The PDK used here is IHP SG13G2 with a modified .lib file: the timing, capacitance and power values were changed, while the .lef, .gds and wire RC files are unchanged. All results below are for the modified .lib, and differ from what the original PDK gives.

**src/rtl/nes_bus_pkg.sv**
```systemverilog
// Shared CPU-bus definitions: sprite-DMA state encoding and fixed register/OAM addresses.
package nes_bus_pkg;

  typedef enum logic [2:0] {
    ST_IDLE,
    ST_HALT,
    ST_ALIGN,
    ST_READ,
    ST_WRITE
  } oam_dma_state_t;

  localparam logic [15:0] OAM_DATA_ADDR    = 16'h2004;
  localparam logic [15:0] OAM_DMA_REG_ADDR = 16'h4014;
  localparam int          OAM_DMA_LEN      = 256;

endpackage

```
**src/rtl/oam_dma.sv**
```systemverilog
// Sprite-DMA bus master: stalls the CPU and copies one 256-byte page to $2004, 513/514 cycles, no backpressure.
// OAM_DMA_ALIGN_EN inserts one ALIGN cycle so the first READ always lands on parity 0.
module oam_dma
  import nes_bus_pkg::*;
(
  input  logic        clk,
  input  logic        rst,
  input  logic        start,
  input  logic [7:0]  page,
  output logic        cpu_halt,
  output logic        busy,
  output logic [15:0] bus_addr,
  output logic [7:0]  bus_dout,
  output logic        bus_oe,
  input  logic [7:0]  bus_din,
  output logic        bus_rw_n,
  output logic        bus_cs_n,
  output logic        parity
);

  localparam logic [15:0] OAM_ADDR = OAM_DATA_ADDR;
  localparam logic [7:0]  LAST_IDX = 8'(OAM_DMA_LEN - 1);
`ifdef OAM_DMA_ALIGN_EN
  localparam bit ALIGN_EN = 1'b1;
`else
  localparam bit ALIGN_EN = 1'b0;
`endif

  oam_dma_state_t state;
  logic [7:0]     pg;
  logic [7:0]     idx;

  // Bus strobes default to idle each cycle; only READ/WRITE entries assert them.
  always_ff @(posedge clk or posedge rst) begin
    if (rst) begin
      state    <= ST_IDLE;
      pg       <= 8'h00;
      idx      <= 8'h00;
      parity   <= 1'b0;
      cpu_halt <= 1'b0;
      busy     <= 1'b0;
      bus_addr <= 16'h0000;
      bus_dout <= 8'h00;
      bus_oe   <= 1'b0;
      bus_rw_n <= 1'b1;
      bus_cs_n <= 1'b1;
    end else begin
      parity   <= ~parity;
      bus_cs_n <= 1'b1;
      bus_rw_n <= 1'b1;
      bus_oe   <= 1'b0;
      unique case (state)
        ST_IDLE: begin
          if (start) begin
            pg       <= page;
            idx      <= 8'h00;
            cpu_halt <= 1'b1;
            busy     <= 1'b1;
            state    <= ST_HALT;
          end
        end
        ST_HALT: begin
          // Next cycle has parity ~parity; align when that would be odd.
          if (ALIGN_EN && !parity) begin
            state <= ST_ALIGN;
          end else begin
            state    <= ST_READ;
            bus_addr <= {pg, idx};
            bus_cs_n <= 1'b0;
          end
        end
        ST_ALIGN: begin
          state    <= ST_READ;
          bus_addr <= {pg, idx};
          bus_cs_n <= 1'b0;
        end
        ST_READ: begin
          bus_dout <= bus_din;
          state    <= ST_WRITE;
          bus_addr <= OAM_ADDR;
          bus_cs_n <= 1'b0;
          bus_rw_n <= 1'b0;
          bus_oe   <= 1'b1;
        end
        ST_WRITE: begin
          if (idx == LAST_IDX) begin
            state    <= ST_IDLE;
            cpu_halt <= 1'b0;
            busy     <= 1'b0;
          end else begin
            idx      <= idx + 8'd1;
            state    <= ST_READ;
            bus_addr <= {pg, idx + 8'd1};
            bus_cs_n <= 1'b0;
          end
        end
        default: state <= ST_IDLE;
      endcase
    end
  end

endmodule

```
**config.mk**
```make
export PLATFORM = ihp-sg13g2
export DESIGN_NAME = oam_dma
export DESIGN_NICKNAME = d
export VERILOG_FILES = /design/src/rtl/nes_bus_pkg.sv /design/src/rtl/oam_dma.sv
export SDC_FILE = /design/constraint.sdc
export NUM_CORES = 1
export LEC_CHECK = 0
export BUFFER_PORTS_ARGS = -buffer_cell sg13g2_buf_2
export CAP_MARGIN = 20
export CORE_MARGIN = 22
export CORE_UTILIZATION = 45
export CTS_BUF_LIST = sg13g2_buf_2
export DETAILED_ROUTE_END_ITERATION = 10
export HOLD_SLACK_MARGIN = 0.08
export LIB_FILES = /design/modified/sg13g2_stdcell_typ_1p20V_25C.lib
export PLACE_DENSITY = 0.68
export SKIP_CTS_REPAIR_TIMING = 1
export SLEW_MARGIN = 15
export SYNTH_ARGS = -nofsm -noshare
export SYNTH_HDL_FRONTEND = slang
export SYNTH_SLANG_ARGS = --single-unit
```
**constraint.sdc**
```tcl
create_clock -name clk -period 2.3 [get_ports clk]
set_clock_uncertainty 0.15 [all_clocks]
set_input_delay 0.23 -clock clk [delete_from_list [all_inputs] [get_ports clk]]
set_output_delay 0.23 -clock clk [all_outputs]
set_load 0.005 [all_outputs]
```
**ihp-sg13g2_excerpts/config.mk**
```make
# From ihp-sg13g2/config.mk (excerpt)
# The design's config.mk overrides what is set with ?=.
export DONT_USE_CELLS += \
sg13g2_lgcp_1 \
sg13g2_sighold \
sg13g2_slgcp_1 \
sg13g2_dfrbp_2
export IO_PLACER_V ?= Metal2
export IO_PLACER_H ?= Metal3
export CORE_MARGIN ?= 17.5
export PLACE_DENSITY ?= 0.65
export MIN_ROUTING_LAYER    ?= Metal2
export MAX_ROUTING_LAYER    ?= Metal5
```
**ihp-sg13g2_excerpts/tech.lef**
```lef
# From ihp-sg13g2/lef/sg13g2_tech.lef (excerpt)
LAYER Metal1
  TYPE ROUTING ;
  DIRECTION HORIZONTAL ;
  PITCH 0.42 ;
  WIDTH 0.16 ;
END Metal1
LAYER Metal2
  TYPE ROUTING ;
  DIRECTION VERTICAL ;
  PITCH 0.48 ;
  WIDTH 0.20 ;
END Metal2
LAYER Metal3
  TYPE ROUTING ;
  DIRECTION HORIZONTAL ;
  PITCH 0.42 ;
  WIDTH 0.20 ;
END Metal3
LAYER Metal4
  TYPE ROUTING ;
  DIRECTION VERTICAL ;
  PITCH 0.48 ;
  WIDTH 0.20 ;
END Metal4
LAYER Metal5
  TYPE ROUTING ;
  DIRECTION HORIZONTAL ;
  PITCH 0.42 ;
  WIDTH 0.20 ;
END Metal5
# From ihp-sg13g2/lef/sg13g2_stdcell.lef (excerpt)
SITE CoreSite
  CLASS CORE ;
  SIZE 0.48 BY 3.78 ;
END CoreSite
```
**ihp-sg13g2_excerpts/setRC.tcl**
```tcl
# From ihp-sg13g2/setRC.tcl (excerpt)
# Resistance in kohm and capacitance in pF, per um of wire. Final timing uses extracted values instead.
set_layer_rc -layer Metal2 -resistance 2.53519E-03 -capacitance 1.69121E-04
set_layer_rc -layer Metal3 -resistance 1.54329E-03 -capacitance 1.82832E-04
set_layer_rc -layer Metal4 -resistance 6.31424E-04 -capacitance 1.66454E-04
set_layer_rc -layer Metal5 -resistance 6.84051E-04 -capacitance 8.57431E-05
set_wire_rc -signal -resistance 2.07259E-03 -capacitance 1.73072E-04
set_wire_rc -clock -resistance 2.48603E-03 -capacitance 1.44812E-04
```
**ihp-sg13g2_excerpts/modified/cells.lib**
```liberty
/* modified .lib: these are not the original PDK's values */
/* Excerpt of the modified library that the flow read. Cells: for some kinds of gate, the type with
   the most total area after synthesis of the first run. It also covers part of the worst setup path
   after layout of the first run. Some of that path's arcs have their delay table, with only the
   index points near the path's slews and loads. Where several tables fit an arc's edges, the
   slowest sets its delay; tables that set no delay on this path are left out. The other tables are
   samples, cut to their first index points. Other cells, attributes and tables are omitted. */
/* /design/modified/sg13g2_stdcell_typ_1p20V_25C.lib (modified) */
library (sg13g2_stdcell_typ_1p20V_25C) {
  delay_model : table_lookup;
  capacitive_load_unit (1,pf);
  leakage_power_unit : "1pW";
  time_unit : "1ns";
  voltage_unit : "1V";
  nom_voltage : 1.2;
  power_lut_template (POWER_7x7ds1) {
    variable_1 : input_transition_time;
    variable_2 : total_output_net_capacitance;
  }
  lu_table_template (TIMING_DELAY_7x7ds1) {
    variable_1 : input_net_transition;
    variable_2 : total_output_net_capacitance;
  }
  power_lut_template (passive_POWER_7x1ds1) {
    variable_1 : input_transition_time;
  }
  cell (sg13g2_a221oi_1) {
    area : 14.5152;
    cell_leakage_power : 85.2422;
    pin (Y) {
      direction : "output";
      function : "!((A1*A2)+(B1*B2)+C1)";
      max_capacitance : 0.3;
      timing () {
        related_pin : "A1";
        timing_sense : negative_unate;
        timing_type : combinational;
        cell_rise (TIMING_DELAY_7x7ds1) {
          index_1 ("0.0186, 0.0966, 0.174");
          index_2 ("0.001, 0.0234, 0.039");
          values ( \
            "0.0971789, 0.279689, 0.404878", \
            "0.122975, 0.307398, 0.432899", \
            "0.140878, 0.328285, 0.454053" \
          );
        }
      }
    }
    pin (A1) {
      direction : "input";
      capacitance : 0.00296655;
    }
    pin (A2) {
      direction : "input";
      capacitance : 0.00300247;
    }
    pin (B1) {
      direction : "input";
      capacitance : 0.00292453;
    }
    pin (B2) {
      direction : "input";
      capacitance : 0.00302059;
    }
    pin (C1) {
      direction : "input";
      capacitance : 0.0028559;
    }
  }
  cell (sg13g2_and2_1) {
    area : 9.072;
    cell_leakage_power : 81.1899;
    pin (X) {
      direction : "output";
      function : "(A*B)";
      max_capacitance : 0.3;
    }
    pin (A) {
      direction : "input";
      capacitance : 0.00264426;
    }
    pin (B) {
      direction : "input";
      capacitance : 0.00263756;
    }
  }
  cell (sg13g2_and3_1) {
    area : 12.7008;
    pin (X) {
      direction : "output";
      function : "(A*B*C)";
      max_capacitance : 0.3;
      timing () {
        related_pin : "C";
        timing_sense : positive_unate;
        timing_type : combinational;
        cell_rise (TIMING_DELAY_7x7ds1) {
          index_1 ("0.0966, 0.174");
          index_2 ("0.0234, 0.039");
          values ( \
            "0.128967, 0.156252", \
            "0.142754, 0.170195" \
          );
        }
      }
    }
    pin (A) {
      direction : "input";
      capacitance : 0.00263715;
    }
    pin (B) {
      direction : "input";
      capacitance : 0.00261499;
    }
    pin (C) {
      direction : "input";
      capacitance : 0.00262338;
    }
  }
  cell (sg13g2_buf_8) {
    area : 23.5872;
    cell_leakage_power : 540.298;
    pin (X) {
      direction : "output";
      function : "A";
      max_capacitance : 2.4;
    }
    pin (A) {
      direction : "input";
      capacitance : 0.00736657;
    }
  }
  cell (sg13g2_dfrbpq_1) {
    area : 48.9888;
    cell_leakage_power : 403.308;
    pin (Q) {
      direction : "output";
      function : "IQ";
      max_capacitance : 0.3;
      timing () {
        related_pin : "CLK";
        timing_sense : non_unate;
        timing_type : rising_edge;
        cell_fall (TIMING_DELAY_7x7ds1) {
          index_1 ("0.0186, 0.0966");
          index_2 ("0.001, 0.0234");
          values ( \
            "0.104914, 0.1422", \
            "0.130488, 0.16786" \
          );
        }
      }
    }
    pin (CLK) {
      direction : "input";
      capacitance : 0.00235423;
      internal_power () {
        rise_power (passive_POWER_7x1ds1) {
          index_1 ("0.0186, 0.0966");
          values ( \
            "0.0117096, 0.0113001" \
          );
        }
      }
    }
    pin (D) {
      direction : "input";
      capacitance : 0.00120668;
    }
    pin (RESET_B) {
      direction : "input";
      capacitance : 0.00432366;
    }
    ff (IQ,IQN) {
      clear : "RESET_B'";
      clocked_on : "CLK";
      next_state : "D";
    }
  }
  cell (sg13g2_dlygate4sd3_1) {
    area : 16.3296;
    pin (X) {
      direction : "output";
      function : "A";
      max_capacitance : 0.3;
      timing () {
        related_pin : "A";
        timing_sense : positive_unate;
        timing_type : combinational;
        cell_fall (TIMING_DELAY_7x7ds1) {
          index_1 ("0.0186, 0.0966");
          index_2 ("0.001, 0.0234");
          values ( \
            "0.315858, 0.384606", \
            "0.353826, 0.422552" \
          );
        }
      }
    }
    pin (A) {
      direction : "input";
      capacitance : 0.00129151;
    }
  }
  cell (sg13g2_inv_1) {
    area : 5.4432;
    cell_leakage_power : 30.8716;
    pin (Y) {
      direction : "output";
      function : "!(A)";
      max_capacitance : 0.3;
      timing () {
        related_pin : "A";
        timing_sense : negative_unate;
        timing_type : combinational;
        cell_rise (TIMING_DELAY_7x7ds1) {
          index_1 ("0.0186, 0.0966, 0.174");
          index_2 ("0.001, 0.0234, 0.039");
          values ( \
            "0.0164518, 0.0679175, 0.10251", \
            "0.0318667, 0.101903, 0.137874", \
            "0.0395674, 0.128824, 0.16899" \
          );
        }
      }
    }
    pin (A) {
      direction : "input";
      capacitance : 0.00341227;
    }
  }
  cell (sg13g2_mux2_1) {
    area : 18.144;
    cell_leakage_power : 172.437;
    pin (X) {
      direction : "output";
      function : "(!S*A0)+(S*A1)";
      max_capacitance : 0.3;
      timing () {
        related_pin : "S";
        timing_sense : negative_unate;
        timing_type : combinational;
        when : "(A0 * !A1)";
        cell_fall (TIMING_DELAY_7x7ds1) {
          index_1 ("0.0186, 0.0966, 0.174");
          index_2 ("0.001, 0.0234, 0.039");
          values ( \
            "0.0956388, 0.141232, 0.16616", \
            "0.118674, 0.164218, 0.18923", \
            "0.133354, 0.178816, 0.20393" \
          );
        }
      }
      internal_power () {
        related_pin : "S";
        rise_power (POWER_7x7ds1) {
          index_1 ("0.0186, 0.0966, 0.174");
          index_2 ("0.001, 0.0234");
          values ( \
            "0.00726142, 0.0075659", \
            "0.00718834, 0.00747738", \
            "0.00716338, 0.00739578" \
          );
        }
      }
    }
    pin (A0) {
      direction : "input";
      capacitance : 0.00286397;
    }
    pin (A1) {
      direction : "input";
      capacitance : 0.00297115;
    }
    pin (S) {
      direction : "input";
      capacitance : 0.00520182;
    }
  }
  cell (sg13g2_nand2_1) {
    area : 7.2576;
    cell_leakage_power : 50.3723;
    pin (Y) {
      direction : "output";
      function : "!(A*B)";
      max_capacitance : 0.3;
      timing () {
        related_pin : "A";
        timing_sense : negative_unate;
        timing_type : combinational;
        cell_rise (TIMING_DELAY_7x7ds1) {
          index_1 ("0.0186, 0.0966, 0.174");
          index_2 ("0.001, 0.0234, 0.039");
          values ( \
            "0.0186288, 0.0712254, 0.106679", \
            "0.0358386, 0.106201, 0.142919", \
            "0.044427, 0.133913, 0.175016" \
          );
        }
      }
    }
    pin (A) {
      direction : "input";
      capacitance : 0.00274163;
    }
    pin (B) {
      direction : "input";
      capacitance : 0.00282921;
    }
  }
  cell (sg13g2_nor2_1) {
    area : 7.2576;
    cell_leakage_power : 52.2418;
    pin (Y) {
      direction : "output";
      function : "!(A+B)";
      max_capacitance : 0.3;
      timing () {
        related_pin : "B";
        timing_sense : negative_unate;
        timing_type : combinational;
        cell_rise (TIMING_DELAY_7x7ds1) {
          index_1 ("0.0186, 0.0966");
          index_2 ("0.0234, 0.039");
          values ( \
            "0.102409, 0.157366", \
            "0.123945, 0.178962" \
          );
        }
      }
    }
    pin (A) {
      direction : "input";
      capacitance : 0.00243254;
    }
    pin (B) {
      direction : "input";
      capacitance : 0.00233525;
    }
  }
  cell (sg13g2_o21ai_1) {
    area : 9.072;
    cell_leakage_power : 50.656;
    pin (Y) {
      direction : "output";
      function : "!((A1+A2)*B1)";
      max_capacitance : 0.3;
      timing () {
        related_pin : "A1";
        timing_sense : negative_unate;
        timing_type : combinational;
        cell_rise (TIMING_DELAY_7x7ds1) {
          index_1 ("0.0186, 0.0966, 0.174");
          index_2 ("0.001, 0.0234");
          values ( \
            "0.0454522, 0.152066", \
            "0.0648368, 0.174102", \
            "0.0774411, 0.19296" \
          );
        }
      }
      internal_power () {
        related_pin : "B1";
        rise_power (POWER_7x7ds1) {
          index_1 ("0.0186, 0.0966, 0.174");
          index_2 ("0.001, 0.0234");
          values ( \
            "0.00153626, 0.00200214", \
            "0.00139714, 0.00178803", \
            "0.00153165, 0.00165681" \
          );
        }
      }
    }
    pin (A1) {
      direction : "input";
      capacitance : 0.00316926;
    }
    pin (A2) {
      direction : "input";
      capacitance : 0.00314016;
    }
    pin (B1) {
      direction : "input";
      capacitance : 0.00301705;
    }
  }
  cell (sg13g2_or2_1) {
    area : 9.072;
    cell_leakage_power : 63.1923;
    pin (X) {
      direction : "output";
      function : "(A+B)";
      max_capacitance : 0.3;
      timing () {
        related_pin : "A";
        timing_sense : positive_unate;
        timing_type : combinational;
        cell_rise (TIMING_DELAY_7x7ds1) {
          index_1 ("0.0186, 0.0966, 0.174");
          index_2 ("0.001, 0.0234");
          values ( \
            "0.057494, 0.124788", \
            "0.095401, 0.163229", \
            "0.119847, 0.188561" \
          );
        }
      }
    }
    pin (A) {
      direction : "input";
      capacitance : 0.0021725;
    }
    pin (B) {
      direction : "input";
      capacitance : 0.00202147;
    }
  }
  cell (sg13g2_xnor2_1) {
    area : 14.5152;
    cell_leakage_power : 87.6452;
    pin (Y) {
      direction : "output";
      function : "!(A^B)";
      max_capacitance : 0.3;
      timing () {
        related_pin : "A";
        timing_sense : non_unate;
        timing_type : combinational;
        cell_rise (TIMING_DELAY_7x7ds1) {
          index_1 ("0.0186, 0.0966");
          index_2 ("0.001, 0.0234");
          values ( \
            "0.0500444, 0.171502", \
            "0.0753828, 0.201096" \
          );
        }
      }
    }
    pin (A) {
      direction : "input";
      capacitance : 0.00545314;
    }
    pin (B) {
      direction : "input";
      capacitance : 0.00493566;
    }
  }
}
```
The following results are with the modified .lib, not the original.
After elaboration in Yosys (flattened, before gate mapping)
Index checks and enable logic that the tools add are counted.
{ "word_totals": {"ff_bits": 48, "inputBits": 19} }
{ "op_classes": {"addsub": 1, "eq_ne": 8, "mux": 15, "bitwise_logic": 1, "reduce_logical": 9} }
{ "op_table": {"columns": ["operator", "count"], "rows": [
  ["$pmux 16 s3", 1],
  ["$mux 16", 1],
  ["$mux 8", 2],
  ["$pmux 8 s2", 1],
  ["$pmux 3 s4", 1],
  ["$add 8x1->8 const B", 1],
  ["$eq 8x8->1 const B", 1],
  ["$eq 3x2->1 const B", 2],
  ["$ne 2x2->1 const B", 3],
  ["$reduce_and 3->1", 2],
  ["$mux 1", 5],
  ["$pmux 1 s2", 2],
  ["$reduce_and 2->1", 2],
  ["$eq 3x1->1 const B", 1],
  ["$eq 3x3->1 const B", 1],
  ["$logic_not 3->1", 1],
  ["$mux 3", 1],
  ["$reduce_bool 3->1", 1],
  ["$reduce_or 3->1", 1],
  ["$mux 2", 1],
  ["$reduce_bool 2->1", 1],
  ["$reduce_or 2->1", 1],
  ["$not 1->1", 1]
]} }

Depth between registers and ports, before layout
Gate-level depths: netlist of the first run.
{ "logic_depth": {"ltp_word": 4, "mapped_depth": 6} }

Worst setup path after synthesis of the first run
OpenSTA, ideal clock, no wires.
{ "synth_path": {"path_kind": "register -> register", "start": "register idx[0]", "end": "register bus_addr[3]", "setup_time_ps": 79, "arrival_time_ps": 701, "required_ps": 2071, "setup_slack_ps": 1370, "path_stages_with_launch": 7, "path_buffers": 1, "period_less_slack_ps": 930, "cell_sequence": "dfrbpq_1 -> and3_1 -> buf_8 -> nand4_1 -> a21oi_2 -> inv_4 -> mux2_1"} }
{ "synth_via": {"elab_chain_cells": 3} }
{ "synth_lines": {"columns": ["item", "line_no", "rtl"], "rows": [
  ["from (decl)", "oam_dma.sv:31", "logic [7:0] idx;"],
  ["from (signal assigned)", "oam_dma.sv:91", "idx <= idx + 8'd1;"],
  ["$add 8x1->8 or $eq 8x8->1 (tied branches)", "oam_dma.sv:93, oam_dma.sv:86", null],
  ["$mux 16 or $ne 2x2->1 (tied branches)", null, null],
  ["$pmux 16 s3 or $reduce_and 2->1 (tied branches)", null, null],
  ["to (signal assigned)", "oam_dma.sv:68", "bus_addr <= {pg, idx};"],
  ["to (signal assigned)", "oam_dma.sv:74", "bus_addr <= {pg, idx};"],
  ["to (signal assigned)", "oam_dma.sv:93", "bus_addr <= {pg, idx + 8'd1};"],
  ["to (decl)", "oam_dma.sv:12", "output logic [15:0] bus_addr,"]
]} }
Several ways; a longest one is shown, not always the timed one. The select of a mux whose other input is x is not followed.
A chain may end at the register's enable or synchronous reset.

Final worst setup path of the first run
{ "layout_path": {"start": "register state[1]", "end": "register pg[6]"} }
{ "layout_via": {"elab_chain_cells": 2} }
{ "layout_lines": {"columns": ["item", "line_no", "rtl"], "rows": [
  ["from (decl)", "oam_dma.sv:29", "oam_dma_state_t state;"],
  ["from (signal assigned)", "oam_dma.sv:36", "state <= ST_IDLE;"],
  ["from (signal assigned)", "oam_dma.sv:59", "state <= ST_HALT;"],
  ["from (signal assigned)", "oam_dma.sv:65", "state <= ST_ALIGN;"],
  ["$logic_not 3->1", "oam_dma.sv:52", "unique case (state)"],
  ["$reduce_and 2->1 (no source line)", null, null],
  ["to (signal assigned)", "oam_dma.sv:55", "pg <= page;"],
  ["to (decl)", "oam_dma.sv:30", "logic [7:0] pg;"]
]} }
Every way passes these cells.

The excerpt's cells in the synthesized netlist of the first run
{ "synth_cells_by_type": {"columns": ["cell", "count", "total_area_um2"], "rows": [
  ["dfrbpq_1", 48, 2351.5],
  ["mux2_1", 26, 471.7],
  ["o21ai_1", 15, 136.1],
  ["nand2_1", 16, 116.1],
  ["a221oi_1", 7, 101.6],
  ["nor2_1", 13, 94.3],
  ["inv_1", 17, 92.5],
  ["and2_1", 10, 90.7],
  ["and3_1", 4, 50.8],
  ["buf_8", 2, 47.2],
  ["xnor2_1", 2, 29.0],
  ["or2_1", 3, 27.2],
  ["types not in the excerpt (19)", 61, 624.0],
  ["total", 224, 4232.9]
]} }

Cell delays on the worst setup path of the routed design of the first run
With extracted wires. A load is pins plus wire; the timer also models wire resistance, so a delay can differ from the table's value at that load.
{ "layout_launch": {"path_kind": "register -> register", "launch_clk_at_ns": 0.2184} }
{ "layout_path_arcs": {"columns": ["cell", "arc", "edges", "wire_delay_in_ns", "in_slew_ns", "fanout", "load_cap_pF", "cell_delay_ns"], "rows": [
  ["dfrbpq_1", "CLK->Q", "rise->fall", 0.0000, 0.0732, 7, 0.0226, 0.1588],
  ["buf_1", "A->X", "fall->fall", 0.0000, 0.0521, 7, 0.0261, 0.1131],
  ["nor2_1", "B->Y", "fall->rise", 0.0002, 0.0766, 6, 0.0288, 0.1374],
  ["buf_1", "A->X", "rise->rise", 0.0003, 0.1517, 7, 0.0265, 0.1523],
  ["and3_1", "C->X", "rise->rise", 0.0002, 0.1008, 7, 0.0314, 0.1434],
  ["buf_1", "A->X", "rise->rise", 0.0008, 0.0861, 6, 0.0410, 0.1701],
  ["mux2_1", "S->X", "rise->fall", 0.0008, 0.1514, 1, 0.0052, 0.1375],
  ["dlygate4sd3_1", "A->X", "fall->fall", 0.0001, 0.0277, 1, 0.0060, 0.3358]
]} }
{ "layout_capture": {"arrival_time_ns": 1.5692, "required_ns": 2.2760, "setup_slack_ns": 0.7068} }

The following results are with the modified .lib, not the original.
==> results.yml, run 1 <==
outcome:
  status: "completed"
place:
  gp_congestion: 0.496
  numPortBuffers: 48
  dp.cells: 279
  place_hpwl_um: 6130
  post-place-ws_ns: 1.08
  placed_cell_area_um2: 4660
pwr:
  seqPwrFrac_pct: 58.6
  p_leak_nw: 191
  pwr-share-clk_pct: 6.7
  total_power_mw: 3.26
  peakVddDrop_mv: 3.72
  p_switching_mw: 0.828
  p_comb_share_pct: 34.7
  netSwitchingFraction_pct: 25.4
  power.density_nw_per_um2: 623
  intPower_mw: 2.43
clock_tree:
  cts_tree: "built"
  cts_buffers: 9
  clk_latency_ns: 0.22
  clk_pin_slew_ns: 0.07
  cts_buffer_depth: 2
  numClockSinks: 48
  root_buffer: "buf_2"
  htreeDepth: 3
critical_path:
  crit_path_start_kind: "flop"
  cp_top_family: "buffers and inverters"
  critPathMaxStageDelay_ns: 0.34
  slowest_stage: "dlygate4sd3_1"
  cp_common_cell: "buf_1"
  path_class: "flop to flop"
  path_cells: "buf_1, nor2_1, buf_1, and3_1, buf_1, mux2_1, dlygate4sd3_1"
  crit_fanout: 7
  cp.required_ns: 2.28
  path_buf_inv: 4
  worstSetupEndpointType: "flop"
  crit_arrival_ns: 1.57
floorplanning:
  dieArea_um2: 19900
  ios: 49
  fp.dieW_um: 141
  tap_cells: 0
  fp.coreArea_um2: 9120
  start_util_pct: 46.4
  die_h_um: 141
  num_rows: 25
global_route:
  grt_pass1_wl_um: 12100
  antenna_found_initial: 0
  grt_pass1_vias: 1898
  track_usage_pct: 5.62
  grt_max_degree: 9
  overflow: 0
synthesis:
  synthFlopType: "dfrbpq_1"
  synth_seq_cells: 48
  synth_area_leader_cell: "dfrbpq_1"
  syn_area_um2: 4230
  syn_area_per_cell_um2: 18.9
  synth_area_leaders: "dfrbpq_1 (56%), mux2_1 (11%), o21ai_1 (3.2%)"
  synth_top_cell_area_share_pct: 55.6
  synth_cells: 224
  ys_seq_area_share_pct: 55.6
  synth_cell_types: 31
  yosysWarnings: 1
  synth_fp_nets: 243
sta:
  setup_slack_ns: 0.707
  tns_ns: 0
  slew_violations: 0
  layout_worst_path_cycle_share_pct: 69.3
  post-route-min-period_ns: 1.59
  hold_viol: 0
  setup_viol: 0
  whs_ns: 0.0643
  worstMarginPinSlew_ns: 0.281
  relSlewSlack_pct: 88.8
  drv_fanout: 0
  clock.fmax_mhz: 628
  rsz0062_at_grt: "no"
detailed_routing:
  dr.pass1.iters: 4
  routed_wl_um: 8400
  detail-route-antenna-nets: 0
  avgViaCountPerCell: 6.00
  vias: 1909
  post_drt_wl_per_cell_um: 26.4
  drc: 0
  drtIter0Drc: 170
layout:
  fin_nets: 339
  final_common_cell: "buf_2"
  fin_util_pct: 57.4
  fin_cells: 318
  finalInstanceArea_um2: 5230
  synthToLayoutAreaGrowth_pct: 23.6
  fillCellCount: 485
  drive_gt1_share_pct: 19.2
  layout_common_cells: "buf_2 (57), dfrbpq_1 (48), dlygate4sd3_1 (30)"
  antenna_cells: 0
job:
  cap_viol_max_count: 0
min_path:
  min_path_type: "flop to flop"
logic make-up (layout without fill, tap and decap cells):
family,Yosys count,count (layout),share of synthesized area [%]
xor+xnor,2,2,0.686
compound gates,42,42,10.7
flops,48,48,55.6
simple gates,75,75,15.9
mux,26,26,11.1
buf+inv,31,125,6.04
final cells by class:
cell class	count	area, um^2	share of cell area [%]
flip-flops and latches	48	2350	44.9
repair buffers	98	1070	20.5
multi-input cells	145	1630	31.1
clock buffers	9	81.6	1.56
inverters	18	103	1.98
Yosys cell counts (6+ instances only):
| library cell | instances |
|---|---|
| nand2_1 | 16 |
| a21o_1 | 6 |
| a221oi_1 | 7 |
| inv_1 | 17 |
| buf_1 | 6 |
| mux2_1 | 26 |
| a21oi_1 | 10 |
| o21ai_1 | 15 |
| nor2_1 | 13 |
| dfrbpq_1 | 48 |
| nand3_1 | 9 |
| and2_1 | 10 |
power groups by stage:
stage	clock, mW	sequential [mW]	combinational [mW]
floorplan	0	1.89	0.716
global placement	0	1.93	0.996
detailed placement	0	1.93	1.01
CTS	0.228	1.91	1.01
global route	0.259	1.94	1.26
finish	0.218	1.91	1.13
routing by layer:
layer   vias up  track usage [%]  wire (um)
Metal5        -                0          0
Metal4        0                0        176
Metal3       30             9.03       3750
Metal2      881             14.1       4480
Metal1      998                -          -
flip-flops by register name, summed over array words and instances, names as in the netlist, 3 cells and up:
name and flops:
bus_addr 16, bus_dout 8, idx 8, pg 8, state 3
worst paths after layout:
kind | end | from | slack (ns) | cells past startpoint
setup / recovery | pg[6] | state[1] | 0.71 | 7
hold reg to reg | bus_dout[3] | bus_dout[3] | 0.06 | 1
setup reg to reg | pg[6] | state[1] | 0.71 | 7
min in group asynchronous | parity | rst | 0.40 | 3
hold / removal | bus_dout[3] | bus_dout[3] | 0.06 | 1
max in group asynchronous | idx[3] | rst | 1.00 | 6
No activity file was read; power rests on OpenSTA's default activity.
==> run 2: changes to the inputs <==
==> constraint.sdc (replaced) <==
create_clock -name clk -period 1.6 [get_ports clk]
set_clock_uncertainty 0.15 [all_clocks]
set_input_delay 0.16 -clock clk [delete_from_list [all_inputs] [get_ports clk]]
set_output_delay 0.16 -clock clk [all_outputs]
set_load 0.005 [all_outputs]
The following results are with the modified .lib, not the original.
==> results.yml, run 2 (same netlist as run 1, synthesis figures left out) <==
clock_tree:
  root_buffer: "buf_2"
  cts_tree: "built"
  cts_buffer_depth: 2
  clk_latency_ns: 0.22
  numClockSinks: 48
  cts_buffers: 9
  clk_pin_slew_ns: 0.06
  htreeDepth: 3
layout:
  synthToLayoutAreaGrowth_pct: 25.2
  largest_reg_flops: 16
  fin_nets: 344
  regMostFlops: "bus_addr"
  drive_gt1_share_pct: 19.5
  final_common_cell: "buf_2"
  fin_util_pct: 58.1
  layout_common_cells: "buf_2 (59), dfrbpq_1 (48), dlygate4sd3_1 (33)"
  antenna_cells: 0
critical_path:
  crit_path_start_kind: "flop"
  crit_fanout: 8
  cp.required_ns: 1.59
  path_class: "flop to flop"
  crit_arrival_ns: 1.41
  worstSetupEndpointType: "flop"
floorplanning:
  ios: 49
  fp.coreArea_um2: 9120
  num_rows: 25
  dieArea_um2: 19900
  start_util_pct: 46.4
  fp.dieW_um: 141
  die_h_um: 141
  tap_cells: 0
sta:
  clock.fmax_mhz: 702
  setup_viol: 0
  tns_ns: 0
  drv_fanout: 0
  relSlewSlack_pct: 89.2
  rsz0062_at_grt: "no"
  slew_violations: 0
  layout_worst_path_cycle_share_pct: 89.1
  hold_viol: 0
  worstMarginPinSlew_ns: 0.272
  post-route-min-period_ns: 1.43
place:
  gp_congestion: 0.488
  numPortBuffers: 48
  place_hpwl_um: 6110
global_route:
  overflow: 0
  grt_pass1_wl_um: 12300
  grt_busiest_layer: "Metal2"
  track_usage_pct: 5.61
  grt_max_degree: 9
  use_metal2_pct: 14.4
  use_metal3_pct: 8.73
  grt_pass1_vias: 1925
  antenna_found_initial: 0
  metal4_usage_pct: 0
detailed_routing:
  drtIter0Drc: 138
  vias: 1919
  avgViaCountPerCell: 5.94
  dr.pass1.iters: 4
  drc: 0
  post_drt_wl_per_cell_um: 25.7
  detail-route-antenna-nets: 0
  routed_wl_um: 8300
outcome:
  status: "completed"
pwr:
  peakVddDrop_mv: 4.98
  power.density_nw_per_um2: 892
  p_leak_nw: 187
min_path:
  min_path_type: "flop to flop"
job:
  cap_viol_max_count: 0
==> run 2: cell types whose count changed in the layout (fill, tap and decap cells not counted), sizes merged <==
cell	previous run	this run
dlygate4sd3	30	33
buf	77	79
==> run 2: worst paths after layout <==
path                        startpoint           to  slack [ns]  depth (start not counted)
max                           state[1]        pg[7]        0.17                          6
min                        bus_dout[1]  bus_dout[1]        0.07                          1
max reg2reg                   state[1]        pg[7]        0.17                          6
min reg2reg                bus_dout[1]  bus_dout[1]        0.07                          1
max in group asynchronous          rst  bus_addr[1]        0.58                          5
min in group asynchronous          rst       parity        0.33                          3
==> run 2: per-stage QoR <==
step	setup slack [ns]	hold WS, ns	cells	power [mW]	cell area (um^2)
finish	0.175	0.0654	323	4.73	5300
detailed placement	0.414	0.00895	281	4.24	4680
floorplan	0.616	0.00808	224	3.74	4230
CTS	0.388	-0.0807	290	4.54	4760
global placement	0.455	0.00683	281	4.21	4680
global route	0.0817	0.0808	323	5.00	5300
==> run 2: routing by layer <==
metal | part of all wire [%] | vias up | wire length (um)
Metal5 | 0 | - | 0
Metal4 | 2.2 | 0 | 182
Metal3 | 44 | 31 | 3650
Metal2 | 54 | 881 | 4470
Metal1 | - | 1007 | -
==> run 2: layout make-up <==
cell class / count / area, um^2
fill: 493 / 3820
sequential: 48 / 2350
multi-input combinational: 145 / 1630
timing repair buffer: 103 / 1140
inverter: 18 / 103
clock buffer: 9 / 81.6
==> run 2: worst max-delay path, stage by stage, from the launching register on <==
cell	delay [ns]
dfrbpq_1	0.16
nor2_1	0.10
buf_2	0.14
and3_1	0.15
buf_1	0.18
mux2_1	0.14
dlygate4sd3_1	0.33
==> run 2: where the power goes <==
group          total [mW]  internal [mW]  switching [mW]
Combinational        1.68          0.924           0.756
Sequential           2.74           2.52           0.216
Clock               0.308         0.0913           0.216
==> run 3: changes to the inputs <==
--- a/config.mk
+++ b/config.mk
@@ -7,13 +7,15 @@
 export LEC_CHECK = 0
 export BUFFER_PORTS_ARGS = -buffer_cell sg13g2_buf_2
 export CAP_MARGIN = 20
-export CORE_MARGIN = 22
+export CORE_ASPECT_RATIO = 1.5
+export CORE_MARGIN = 20
 export CORE_UTILIZATION = 45
 export CTS_BUF_LIST = sg13g2_buf_2
 export DETAILED_ROUTE_END_ITERATION = 10
 export HOLD_SLACK_MARGIN = 0.08
 export LIB_FILES = /design/modified/sg13g2_stdcell_typ_1p20V_25C.lib
 export PLACE_DENSITY = 0.68
+export REMOVE_ABC_BUFFERS = 1
 export SKIP_CTS_REPAIR_TIMING = 1
 export SLEW_MARGIN = 15
 export SYNTH_ARGS = -nofsm -noshare
The following results are with the modified .lib, not the original.
==> results.yml, run 3 (same netlist as run 1, synthesis figures left out) <==
critical_path:
  path_class: "flop to flop"
  crit_arrival_ns: 1.41
  r2r_start: "state[1]"
  worst-r2r-setup-slack_ns: 0.18
  path_cells: "nor2_1, and3_1, buf_1, mux2_1, dlygate4sd3_1"
  rr_worst_depth: 5
  crit_path_start_kind: "flop"
  r2r_end: "pg[5]"
  worstSetupEndpointType: "flop"
  path_buf_inv: 2
  cp.required_ns: 1.58
  cp_top_family: "buffers and inverters"
  crit_fanout: 8
  critPathMaxStageDelay_ns: 0.33
  slowest_stage: "dlygate4sd3_1"
min_path:
  min_path_type: "flop to flop"
  hold_depth: 1
  whs_endpoint: "bus_dout[7]"
  hp-start: "bus_dout[7]"
sta:
  rsz0062_at_grt: "no"
  drv_fanout: 0
  layout_worst_path_cycle_share_pct: 89.0
  setup_viol: 0
  clock.fmax_mhz: 702
  relSlewSlack_pct: 89.3
  setup_slack_ns: 0.176
  slew_violations: 0
  post-route-min-period_ns: 1.42
  worstMarginPinSlew_ns: 0.269
  tns_ns: 0
  hold_viol: 0
layout:
  largest_reg_flops: 16
  layout_common_cells: "buf_2 (57), dfrbpq_1 (48), dlygate4sd3_1 (29)"
  fin_nets: 341
  regArea_um2: 2350
  antenna_cells: 0
  fin_util_pct: 58.7
  final_common_cell: "buf_2"
  synthToLayoutAreaGrowth_pct: 23.7
  drive_gt1_share_pct: 19.1
  fillCellCount: 467
  multiInputGateArea_um2: 1630
  regMostFlops: "bus_addr"
clock_tree:
  cts_tree: "built"
  htreeDepth: 3
  clk_pin_slew_ns: 0.06
  cts_buffers: 9
  numClockSinks: 48
  cts_buffer_depth: 2
  clk_latency_ns: 0.22
  root_buffer: "buf_2"
detailed_routing:
  drc: 0
  post_drt_wl_per_cell_um: 25.7
  routed_wl_um: 8230
  avgViaCountPerCell: 6.13
  vias: 1963
  drtIter0Drc: 122
  dr.pass1.iters: 4
  detail-route-antenna-nets: 0
global_route:
  use_metal3_pct: 8.08
  grt_pass1_wl_um: 12400
  use_metal2_pct: 16.7
  track_usage_pct: 6.01
  antenna_found_initial: 0
  grt_busiest_layer: "Metal2"
  grt_pass1_vias: 1863
  overflow: 0
  metal4_usage_pct: 0.270
  grt_max_degree: 9
place:
  numPortBuffers: 48
  place_hpwl_um: 6130
  post-place-ws_ns: 0.412
  gp_congestion: 0.480
pwr:
  p_switching_mw: 1.17
  intPower_mw: 3.49
  peakVddDrop_mv: 6.96
  power.density_nw_per_um2: 888
  pwr-share-clk_pct: 6.5
  p_leak_nw: 183
  p_comb_share_pct: 34.8
  seqPwrFrac_pct: 58.7
  netSwitchingFraction_pct: 25.1
floorplanning:
  dieArea_um2: 18900
  fp.dieW_um: 119
  tap_cells: 0
  num_rows: 30
  die_h_um: 159
  start_util_pct: 47.4
  ios: 49
  fp.coreArea_um2: 8930
outcome:
  status: "completed"
job:
  cap_viol_max_count: 0
[run 3: area by class of cell]
type | instances | area share (%)
flip-flops and latches | 48 | 44.9
multi-input cells | 145 | 31.0
repair buffers | 100 | 20.5
inverters | 18 | 1.97
clock buffers | 9 | 1.56
[run 3: routing by layer]
metal   wire [um]  vias up
Metal1          -     1000
Metal2       4510      894
Metal3       3230       69
Metal4        493        0
Metal5          0        -
[run 3: worst max path at each step]
stage / from / cells past startpoint / slack, ns / to
finish: state[1] / 5 / 0.18 / pg[5]
global route: state[2] / 6 / 0.10 / bus_dout[4]
CTS: state[0] / 7 / 0.39 / bus_addr[11]
detailed placement: state[0] / 7 / 0.41 / bus_addr[11]
global placement: state[0] / 7 / 0.45 / bus_addr[11]
floorplan: state[2] / 4 / 0.53 / bus_addr[10]
[run 3: stage by stage]
step	hold WS (ns)	instances	total power, mW	area, um^2
floorplan	0.00808	211	3.67	4080
global placement	0.00727	282	4.19	4680
detailed placement	0.00939	282	4.22	4680
CTS	-0.0798	291	4.52	4760
global route	0.0775	320	4.92	5240
finish	0.0624	320	4.65	5240
[run 3: power by group through the flow]
| stage | Combinational, mW | Clock, mW | Sequential, mW |
|---|---|---|---|
| floorplan | 0.903 | 0 | 2.76 |
| global placement | 1.44 | 0 | 2.76 |
| detailed placement | 1.45 | 0 | 2.77 |
| CTS | 1.47 | 0.316 | 2.74 |
| global route | 1.78 | 0.355 | 2.78 |
| finish | 1.62 | 0.301 | 2.73 |
[run 3: worst register-to-register path: cells and delay by family, from the launching register on]
family	cells	stage delay [ns]
DFF	1	0.16
muxes	1	0.14
and+or+nand+nor	2	0.37
buffers and inverters	2	0.52
